==> src/rtl/write_axi_stream.sv <==
// Captures NUM_CH-sample frames on the rising edge of a synchronised recovery strobe,
// buffers them in a frame FIFO and serialises them one channel per AXI-Stream beat.
module write_axi_stream #(
  parameter int DATA_W      = 14,
  parameter int NUM_CH      = 2,
  parameter int FIFO_DEPTH  = 8,
  parameter int SYNC_STAGES = 2,
  parameter int OFFSET_BIN  = 0
) (
  input  logic                                  clock_50,
  input  logic                                  reset,
  input  logic                                  clock_recovery,
  input  logic [NUM_CH*DATA_W-1:0]              data_rec,
  input  logic                                  clr_ovf,
  input  logic                                  m_tready,
  output logic                                  m_tvalid,
  output logic [DATA_W-1:0]                     m_tdata,
  output logic [((NUM_CH > 1) ? $clog2(NUM_CH) : 1)-1:0] m_tuser,
  output logic                                  m_tlast,
  output logic [NUM_CH*DATA_W-1:0]              data_stand,
  output logic [$clog2(FIFO_DEPTH+1)-1:0]       fill,
  output logic                                  overflow
);
  localparam int FRAME_W = NUM_CH * DATA_W;
  localparam int CH_W    = (NUM_CH > 1) ? $clog2(NUM_CH) : 1;
  localparam int FILL_W  = $clog2(FIFO_DEPTH + 1);
  localparam int PTR_W   = $clog2(FIFO_DEPTH);
  localparam logic [CH_W-1:0]   LAST_CH = CH_W'(NUM_CH - 1);
  localparam logic [FILL_W-1:0] FULL    = FILL_W'(FIFO_DEPTH);
  localparam logic [DATA_W-1:0] FLIP    = (OFFSET_BIN != 0) ? {1'b1, {(DATA_W-1){1'b0}}} : '0;

  typedef enum logic {IDLE, SEND} state_t;

  logic [SYNC_STAGES-1:0] sync_reg;
  logic                   hist_reg;
  logic                   capture, push, drop, pop, advance;
  logic [FRAME_W-1:0]     conv_frame;
  logic [FRAME_W-1:0]     mem [FIFO_DEPTH];
  logic [PTR_W-1:0]       wr_ptr_reg, rd_ptr_reg;
  logic [FILL_W-1:0]      fill_reg;
  logic                   overflow_reg;
  logic [FRAME_W-1:0]     data_stand_reg, frame_reg;
  logic [CH_W-1:0]        ch_reg, ch_next;
  logic                   tvalid_reg, tvalid_next;
  state_t                 state_reg, state_next;

  // Flops reset high so a strobe already high at reset release is not seen as an edge.
  always_ff @(posedge clock_50) begin
    if (reset) begin
      sync_reg <= '1;
      hist_reg <= 1'b1;
    end else begin
      sync_reg <= {sync_reg[SYNC_STAGES-2:0], clock_recovery};
      hist_reg <= sync_reg[SYNC_STAGES-1];
    end
  end

  assign capture = sync_reg[SYNC_STAGES-1] & ~hist_reg;
  assign push    = capture & (fill_reg != FULL);
  assign drop    = capture & (fill_reg == FULL);

  generate
    for (genvar gi = 0; gi < NUM_CH; gi++) begin : g_conv
      assign conv_frame[gi*DATA_W +: DATA_W] = data_rec[gi*DATA_W +: DATA_W] ^ FLIP;
    end
  endgenerate

  always_ff @(posedge clock_50) begin
    if (push) mem[wr_ptr_reg] <= conv_frame;
  end

  always_ff @(posedge clock_50) begin
    if (reset) begin
      wr_ptr_reg     <= '0;
      rd_ptr_reg     <= '0;
      fill_reg       <= '0;
      overflow_reg   <= 1'b0;
      data_stand_reg <= '0;
    end else begin
      if (capture) data_stand_reg <= conv_frame;
      if (push) wr_ptr_reg <= wr_ptr_reg + 1'b1;
      if (pop)  rd_ptr_reg <= rd_ptr_reg + 1'b1;
      if (push && !pop)      fill_reg <= fill_reg + 1'b1;
      else if (pop && !push) fill_reg <= fill_reg - 1'b1;
      if (drop)         overflow_reg <= 1'b1;
      else if (clr_ovf) overflow_reg <= 1'b0;
    end
  end

  // In SEND m_tvalid is always high, so m_tready alone marks a handshake.
  always_comb begin
    state_next  = state_reg;
    ch_next     = ch_reg;
    tvalid_next = tvalid_reg;
    pop         = 1'b0;
    advance     = 1'b0;
    case (state_reg)
      IDLE: begin
        if (fill_reg != '0) begin
          pop         = 1'b1;
          ch_next     = '0;
          tvalid_next = 1'b1;
          state_next  = SEND;
        end
      end
      SEND: begin
        if (m_tready) begin
          if (ch_reg != LAST_CH) begin
            ch_next = ch_reg + 1'b1;
            advance = 1'b1;
          end else if (fill_reg != '0) begin
            pop     = 1'b1;
            ch_next = '0;
          end else begin
            tvalid_next = 1'b0;
            state_next  = IDLE;
          end
        end
      end
      default: state_next = IDLE;
    endcase
  end

  always_ff @(posedge clock_50) begin
    if (reset) begin
      state_reg  <= IDLE;
      ch_reg     <= '0;
      tvalid_reg <= 1'b0;
      frame_reg  <= '0;
    end else begin
      state_reg  <= state_next;
      ch_reg     <= ch_next;
      tvalid_reg <= tvalid_next;
      if (pop)          frame_reg <= mem[rd_ptr_reg];
      else if (advance) frame_reg <= frame_reg >> DATA_W;
    end
  end

  assign m_tvalid   = tvalid_reg;
  assign m_tdata    = frame_reg[DATA_W-1:0];
  assign m_tuser    = ch_reg;
  assign m_tlast    = tvalid_reg & (ch_reg == LAST_CH);
  assign data_stand = data_stand_reg;
  assign fill       = fill_reg;
  assign overflow   = overflow_reg;
endmodule

==> config.mk <==
export PLATFORM = asap7
export DESIGN_NAME = write_axi_stream
export DESIGN_NICKNAME = d
export VERILOG_FILES = /design/src/rtl/write_axi_stream.sv
export SDC_FILE = /design/constraint.sdc
export NUM_CORES = 1
export LEC_CHECK = 0
export CORE_MARGIN = 1
export CORE_UTILIZATION = 57
export CORNER = BC
export CTS_CLUSTER_SIZE = 25
export DETAILED_ROUTE_END_ITERATION = 8
export DONT_BUFFER_PORTS = 1
export GPL_ROUTABILITY_DRIVEN = 0
export GPL_TIMING_DRIVEN = 0
export HOLD_SLACK_MARGIN = 2.0
export PLACE_DENSITY_LB_ADDON = 0.1
export SLEW_MARGIN = 40
export SYNTH_ARGS = -nofsm -noshare
export SYNTH_HDL_FRONTEND = slang
export SYNTH_SLANG_ARGS = --single-unit
==> constraint.sdc <==
# times in ps, capacitances in fF
create_clock -name clock_50 -period 230 [get_ports clock_50]
set_clock_uncertainty 5 [all_clocks]
set_input_delay 11.5 -clock clock_50 [delete_from_list [all_inputs] [get_ports clock_50]]
set_output_delay 11.5 -clock clock_50 [all_outputs]
set_load 2 [all_outputs]
==> results.json, run 1 <==
{
  "period_share": 0.9926,
  "firstDrtPassIters": 4,
  "cts_buffer_depth": 3,
  "yosysWarnings": 1,
  "grt_pass1_vias": 12800,
  "m4_length_um": 565,
  "grt_pass1_wl_um": 6981,
  "p_total_mw": 6.278,
  "synthSimpleGateAreaFrac": 0.1843,
  "finalSetupViolations": 0,
  "grt_use_total": 0.1280,
  "final_cell_mix": "302 x NAND2x1, 296 x DFFHQNx1, 271 x BUFx2",
  "r2r-end": "mem[2][7]",
  "synth_nets": 1566,
  "ctsHtreeMaxLevel": 2,
  "drt-m2-wl_um": 1895,
  "worstRegToRegCells": 7,
  "synth-compound-area-share": 0.2740,
  "grt-ovfl-total": 0,
  "dieArea_um2": 427.6,
  "synthAdderAreaFrac": 0.001026,
  "worst_hold_path_type": "primary input to register",
  "synth_comb_area_leader": "compound AO/OA/AOI/OAI gates",
  "start_kind": "register",
  "fmax_ghz": 4.380,
  "drive_above_1_share": 0.4725,
  "crit_path_end": "mem[2][7]",
  "dpl.cell_count": 1668,
  "vdd_drop_max_uv": 6650,
  "wl_um": 4615,
  "ys_types": 30,
  "coreArea_um2": 342.0,
  "critPathLaunch": "fill[0]",
  "cts_root_buf": "BUFx4",
  "dp_hpwl_um": 3242,
  "ioPinCount": 83,
  "p_leak_nw": 154.6,
  "vias": 14080,
  "port_buffers": 0,
  "antenna-diode-count": 0,
  "drv_slew": 0,
  "die_h_um": 20.68,
  "min_period_ps": 228.3,
  "ys_seq_area_frac": 0.4399,
  "outcome": "finished, final reports clean",
  "worst_setup_path_end_kind": "register",
  "drtIter0Drc": 269,
  "timing.hold.ws_ps": 10.53,
  "path_class": "register to register",
  "start_util": 0.5814,
  "rows": 68,
  "largest_reg_flops": 224,
  "cts-buffers-inserted": 36,
  "syn_avg_cell_area_um2": 0.1298,
  "pwr_density_cell_mw_per_mm2": 28080,
  "layout_commonest_cell": "NAND2x1",
  "die_w_um": 20.68,
  "grt_max_degree": 12,
  "hold_violations": 0,
  "worst_pin_slew_ps": 56.57,
  "post_drt_wl_per_cell_um": 2.450,
  "drcViolationCount": 0,
  "antenna_left": 0,
  "required_ps": 289,
  "drv_cap": 0,
  "layout.nets": 1764,
  "synth-xor-area-share": 0.003226,
  "ys_ff_latch": 300,
  "fin_cells": 1884,
  "clock_latency_ps": 70,
  "r2r_start": "fill[0]",
  "synth_area_um2": 198.9,
  "viasPerCell": 7.475,
  "slew_headroom": 0.8232,
  "cts_tree": "done",
  "synth_cells": 1532,
  "crit_arrival_ps": 288,
  "rrSetupSlack_ps": 2,
  "syn2layout_area_growth_pct": 12.43,
  "m3_length_um": 2084,
  "clock-sinks": 300,
  "clk_pin_slew_ps": 12,
  "cp_max_fo": 10,
  "min_from": "clock_recovery",
  "fillerInstances": 1826
}
-- power by group --
| part | leakage, nW | internal, mW | switching, mW | total [mW] |
|---|---|---|---|---|
| registers | 48.9 | 2.29 | 0.127 | 2.42 |
| clock network | 6.88 | 0.877 | 0.694 | 1.57 |
| logic | 98.8 | 1.14 | 1.15 | 2.29 |
-- synth_stat cells (all sizes together) --
library cell / instances / area [um^2]
DFFHQN: 300 / 87.48
AOI211: 2 / 0.3499
AND4: 4 / 0.4082
AO211: 1 / 0.2333
AO33: 14 / 2.041
OA211: 113 / 13.18
OAI21: 30 / 3.499
XOR2: 2 / 0.3208
OAI22: 1 / 0.1458
OR3: 36 / 3.149
AOI21: 1 / 0.1166
NAND2: 303 / 26.51
AND3: 9 / 0.8019
OR4: 8 / 0.8165
XNOR2: 2 / 0.3208
FA: 1 / 0.2041
AO21: 75 / 6.561
INV: 146 / 6.415
OA21: 258 / 26.33
NOR2: 3 / 0.2624
BUF: 156 / 12.98
AOI22: 14 / 2.041
AND2: 51 / 4.461
OR2: 1 / 0.08748
NOR3: 1 / 0.1604
-- area by class of cell --
class | instances | area [um^2] | share of cell area
Buffer | 156 | 13.21 | 0.05908
Clock buffer | 56 | 8.252 | 0.03691
Inverter | 146 | 6.430 | 0.02876
Multi-Input combinational cell | 930 | 92.20 | 0.4124
Sequential cell | 300 | 87.54 | 0.3915
Tap cell | 136 | 3.966 | 0.01774
Timing Repair Buffer | 160 | 11.98 | 0.05360
-- metal layers --
metal,track usage,vias up,part of all wire
M7,0,-,0
M6,0,0,0
M5,0.01753,0,0.015
M4,0.03131,79,0.12
M3,0.2436,841,0.45
M2,0.3325,7706,0.41
M1,-,5456,-
-- worst min-delay path by stage --
stage	cells past startpoint	slack, ps	end
2_1_floorplan	1	11	sync_reg[0]
3_3_place_gp	1	11	sync_reg[0]
3_5_place_dp	1	11	sync_reg[0]
4_1_cts	7	7	sync_reg[0]
5_1_grt	7	8	sync_reg[0]
6_report	7	11	sync_reg[0]
-- kinds of logic after synthesis --
logic type	count (synthesis)
AO/OA/AOI/OAI	509
XOR/XNOR	4
adder cells (fa/ha/maj)	1
buffers and inverters	302
flip-flops	300
AND/OR/NAND/NOR	416
-- critical path: stages (launching register included) --
cell	delay [ps]
DFFHQNx2	44
AND3x4	25
AO211x2	21
BUFx6f	16
OR4x1	34
BUFx6f	21
BUFx2	25
OA21x2	24
-- repair_timing --
| action | in CTS | in global routing |
|---|---|---|
| cloned | 0 | 1 |
| hold buffers | 141 | 0 |
| setup buffers | 5 | 13 |
| endpoints found under the setup margin | 23 | 119 |
| pin swaps | 1 | 3 |
| hold endpoints to repair | 286 | 0 |
| resized for setup | 4 | 10 |
-- through the flow --
stage / utilization / cell area (um^2) / setup WS [ps] / TNS [ps]
global route: 0.6537 / 223.6 / -0.2511 / -0.2511
CTS: 0.6494 / 222.1 / 0.6945 / 0
detailed placement: 0.5934 / 203.0 / -14.07 / -187.7
global placement: 0.5934 / 203.0 / -11.53 / -108.6
floorplan: - / 199.0 / -1.874 / -1.874
finish: 0.6537 / 223.6 / 1.699 / 0
Note: power is estimated with default switching activity, not from simulation.
==> inputs of run 2 (changes only) <==
==> constraint.sdc (replaced) <==
# times in ps, capacitances in fF
create_clock -name clock_50 -period 230 [get_ports clock_50]
set_clock_uncertainty 5 [all_clocks]
set_input_delay 57.5 -clock clock_50 [delete_from_list [all_inputs] [get_ports clock_50]]
set_output_delay 57.5 -clock clock_50 [all_outputs]
set_load 2 [all_outputs]
==> results.json, run 2 (synthesis results as in run 1) <==
{
  "m4_length_um": 519,
  "pre_cts_ws_ps": -14.07,
  "grt_use_total": 0.1227,
  "finalSetupViolations": 0,
  "cts-buffers-inserted": 36,
  "drive_above_1_share": 0.4301,
  "seq_area_um2": 87.54,
  "drtIter0Drc": 339,
  "min_period_ps": 228.3,
  "rows": 68,
  "placed_cell_area_um2": 203.0,
  "drt-m2-wl_um": 1893,
  "p_leak_nw": 149.4,
  "start_util": 0.5814,
  "viasPerCell": 7.814,
  "p_total_mw": 6.225,
  "vias": 13690,
  "finalInstanceArea_um2": 214.3,
  "timing.hold.ws_ps": 7.208,
  "wl_um": 4459,
  "drv_cap": 0,
  "syn2layout_area_growth_pct": 7.749,
  "grt_max_degree": 12,
  "layout_commonest_cell": "NAND2x1",
  "outcome": "finished, final reports clean",
  "dieArea_um2": 427.6,
  "clock-sinks": 300,
  "cts_tree": "done",
  "layout.nets": 1632,
  "rsz0062_at_grt": "yes",
  "cts_buffer_depth": 3,
  "multi_input_area_um2": 92.32,
  "dpl.cell_count": 1668,
  "antenna_left": 0,
  "ioPinCount": 83,
  "die_w_um": 20.68,
  "clk_pin_slew_ps": 12,
  "worst_setup_path_end_kind": "register",
  "clock_latency_ps": 69,
  "drv_slew": 0,
  "antenna-diode-count": 0,
  "fin_cells": 1752,
  "vdd_drop_max_uv": 6590,
  "die_h_um": 20.68,
  "hold_violations": 0,
  "start_kind": "register",
  "firstDrtPassIters": 4,
  "drcViolationCount": 0,
  "grt-ovfl-total": 0,
  "path_class": "register to register",
  "final_cell_mix": "300 x NAND2x1, 296 x DFFHQNx1, 258 x OA21x2",
  "port_buffers": 0,
  "pwr_density_cell_mw_per_mm2": 29050,
  "post_drt_wl_per_cell_um": 2.545,
  "cp_max_fo": 10,
  "crit_arrival_ps": 285,
  "timing.final.ws_setup_ps": 1.675,
  "fillerInstances": 1896,
  "ctsHtreeMaxLevel": 2,
  "worst_pin_slew_ps": 56.65,
  "required_ps": 286,
  "fin_util": 0.6265,
  "grt_pass1_wl_um": 6659,
  "period_share": 0.9927,
  "cts_root_buf": "BUFx4",
  "largest_reg_flops": 224,
  "m3_length_um": 1977,
  "coreArea_um2": 342.0,
  "finalSetupTns_ps": 0,
  "dp_hpwl_um": 3242,
  "grt_pass1_vias": 12100,
  "fmax_ghz": 4.380,
  "worst_hold_path_type": "primary input to register",
  "slew_headroom": 0.8230
}
-- run 2: cell types whose count changed in the layout (fill, tap and decap cells not counted) --
cell / change
BUFx12f: +1
BUFx2: -134
BUFx3: +1
INVx1: +1
INVx2: -2
INVx3: +1
NAND2x1: -2
NAND2x2: +2
-- run 2: final timing paths --
| kind | startpoint | cells after the start | end | slack [ps] |
|---|---|---|---|---|
| hold / removal | reset | 4 | fill[3] | 7 |
| setup / recovery | fill[0] | 8 | mem[2][21] | 2 |
| hold reg to reg | sync_reg[0] | 1 | sync_reg[1] | 26 |
| setup reg to reg | fill[0] | 8 | mem[2][21] | 2 |
-- run 2: worst max-delay path, cell delays in order (launching register included) --
cell	delay (ps)
DFFHQNx2	44
AND3x4	25
AO211x2	21
BUFx6f	15
OR4x1	37
BUFx6f	20
BUFx12f	15
NAND2x1	11
OA21x2	17
-- run 2: where the power goes --
group | internal (mW) | leakage, nW | total, mW | switching, mW
logic | 1.10 | 93.7 | 2.24 | 1.14
registers | 2.29 | 48.9 | 2.42 | 0.127
clock network | 0.877 | 6.88 | 1.57 | 0.696
total | 4.26 | 149 | 6.23 | 1.96
-- run 2: timing repair --
item | in CTS | in global routing
hold buffers | 6 | 0
pin swaps | 1 | 2
setup buffers | 5 | 15
endpoints found under the hold margin | 3 | 0
gates cloned | 0 | 2
setup endpoints to repair | 23 | 120
resized for setup | 4 | 13
-- run 2: cell type report --
type / count / share of cell area
Inverter: 146 / 0.03001
Sequential cell: 300 / 0.4085
Multi-Input combinational cell: 930 / 0.4308
Clock buffer: 56 / 0.03851
Timing Repair Buffer: 28 / 0.01143
Tap cell: 136 / 0.01851
Buffer: 156 / 0.06219
-- run 2: metal layers --
metal,global-route usage,vias to the layer above,part of all wire
M5,0.01763,0,0.015
M1,-,5192,-
M3,0.2274,825,0.44
M6,0,0,0
M4,0.03176,75,0.12
M7,0,-,0
M2,0.3232,7599,0.42
==> inputs of run 3 (changes only) <==
--- a/config.mk
+++ b/config.mk
@@ -14,7 +14,8 @@
 export GPL_ROUTABILITY_DRIVEN = 0
 export GPL_TIMING_DRIVEN = 0
 export HOLD_SLACK_MARGIN = 2.0
-export PLACE_DENSITY_LB_ADDON = 0.1
+export PLACE_DENSITY = 0.75
+export SKIP_CTS_REPAIR_TIMING = 1
 export SLEW_MARGIN = 40
 export SYNTH_ARGS = -nofsm -noshare
 export SYNTH_HDL_FRONTEND = slang
==> results.json, run 3 (synthesis results as in run 1) <==
{
  "outcome": "finished, final reports clean",
  "ioPinCount": 83,
  "coreArea_um2": 342.0,
  "cts_tree": "done",
  "pre_cts_ws_ps": -14.62,
  "worstPathCellList": "AND3x4 -> AO211x2 -> OR4x1 -> BUFx6f -> BUFx6f -> NAND2x1 -> OA21x2",
  "start_util": 0.5814,
  "final_cell_mix": "302 x NAND2x1, 297 x DFFHQNx1, 258 x OA21x2",
  "switching_power_mw": 1.949,
  "crit_path_frequent_cell": "BUFx6f",
  "vdd_drop_max_uv": 6748,
  "clock-sinks": 300,
  "grt_pass1_vias": 12190,
  "cts_buffer_depth": 3,
  "layout.nets": 1618,
  "worst_hold_path_type": "primary input to register",
  "finalSetupTns_ps": 0,
  "p_leak_nw": 145.9,
  "port_buffers": 0,
  "cp_max_fo": 10,
  "vias": 13680,
  "fillerInstances": 1832,
  "clk_pin_slew_ps": 12,
  "drcViolationCount": 0,
  "crit_arrival_ps": 285,
  "rrSetupSlack_ps": 0.6,
  "finalSetupViolations": 0,
  "p_total_mw": 6.155,
  "grt_use_total": 0.1214,
  "sw_frac_of_total": 0.3166,
  "period_share": 0.9973,
  "drive_above_1_share": 0.4236,
  "cp_slowest_cell": "DFFHQNx2",
  "max_stage_delay_ps": 49,
  "die_w_um": 20.68,
  "fin_cells": 1739,
  "hold_violations": 0,
  "die_h_um": 20.68,
  "firstDrtPassIters": 4,
  "clock_latency_ps": 69,
  "drtIter0Drc": 251,
  "largest_reg_flops": 224,
  "pwr-share-comb": 0.361,
  "cts-buffers-inserted": 36,
  "cts_root_buf": "BUFx4",
  "grt-ovfl-total": 0,
  "antenna-diode-count": 0,
  "pwr-share-clk": 0.246,
  "wl_um": 4389,
  "fin_util": 0.6209,
  "post_drt_wl_per_cell_um": 2.524,
  "layout_commonest_cell": "NAND2x1",
  "min_period_ps": 229.4,
  "dpl.cell_count": 1668,
  "grt_max_degree": 12,
  "start_kind": "register",
  "intPower_mw": 4.206,
  "worst_pin_slew_ps": 55.75,
  "rsz0062_at_grt": "yes",
  "drv_slew": 0,
  "grt_pass1_wl_um": 6646,
  "ctsHtreeMaxLevel": 2,
  "drv_cap": 0,
  "antenna_left": 0,
  "path_class": "register to register",
  "fmax_ghz": 4.359,
  "timing.final.ws_setup_ps": 0.6128,
  "rows": 68,
  "dieArea_um2": 427.6,
  "dp_hpwl_um": 3222,
  "pwr_density_cell_mw_per_mm2": 28980,
  "required_ps": 285,
  "viasPerCell": 7.865,
  "syn2layout_area_growth_pct": 6.789,
  "slew_headroom": 0.8258,
  "worst_setup_path_end_kind": "register",
  "seq_power_share": 0.393
}
run 3: final timing paths:
kind / end / depth (start not counted) / startpoint
worst max-delay path: mem[2][23] / 7 / fill[0]
worst min-delay path: sync_reg[0] / 3 / clock_recovery
worst max register to register: mem[2][23] / 7 / fill[0]
worst min register to register: sync_reg[1] / 1 / sync_reg[0]
run 3: critical path: cells and delay by family, from the launching register on:
kind / cells / cell delay (ps)
buf+inv: 2 / 40
flops: 1 / 49
simple gates: 3 / 76
compound gates: 2 / 40
run 3: layout make-up:
class	instances	area (um^2)	share of cell area
repair buffers	13	1.035	0.004874
well taps	136	3.966	0.01867
flip-flops and latches	300	87.52	0.4121
multi-input cells	931	92.42	0.4352
clock buffers	57	7.902	0.03721
inverters	146	6.430	0.03028
plain buffers	156	13.09	0.06165
run 3: through the flow:
stage	hold WS, ps	area (um^2)
after floorplan	25.38	199.0
after global placement	25.90	203.0
after detailed placement	26.38	203.0
after CTS	-17.44	210.9
after global routing	4.889	212.4
final	8.668	212.4
run 3: power by group through the flow:
stage          sequential [mW]  combinational, mW  clock, mW
2_1_floorplan             2.46               1.89          0
3_3_place_gp              2.48               2.14          0
3_5_place_dp              2.49               2.16          0
4_1_cts                   2.43               2.17       1.51
5_1_grt                   2.43               2.31       1.57
6_report                  2.42               2.22       1.51
run 3: metal layers:
| metal | wire length [um] | vias to the layer above | track usage |
|---|---|---|---|
| M1 | - | 5168 | - |
| M2 | 1790 | 7574 | 0.3129 |
| M3 | 1976 | 851 | 0.2302 |
| M4 | 542 | 85 | 0.03221 |
| M5 | 79 | 0 | 0.01772 |
| M6 | 0 | 0 | 0 |
| M7 | 0 | - | 0 |
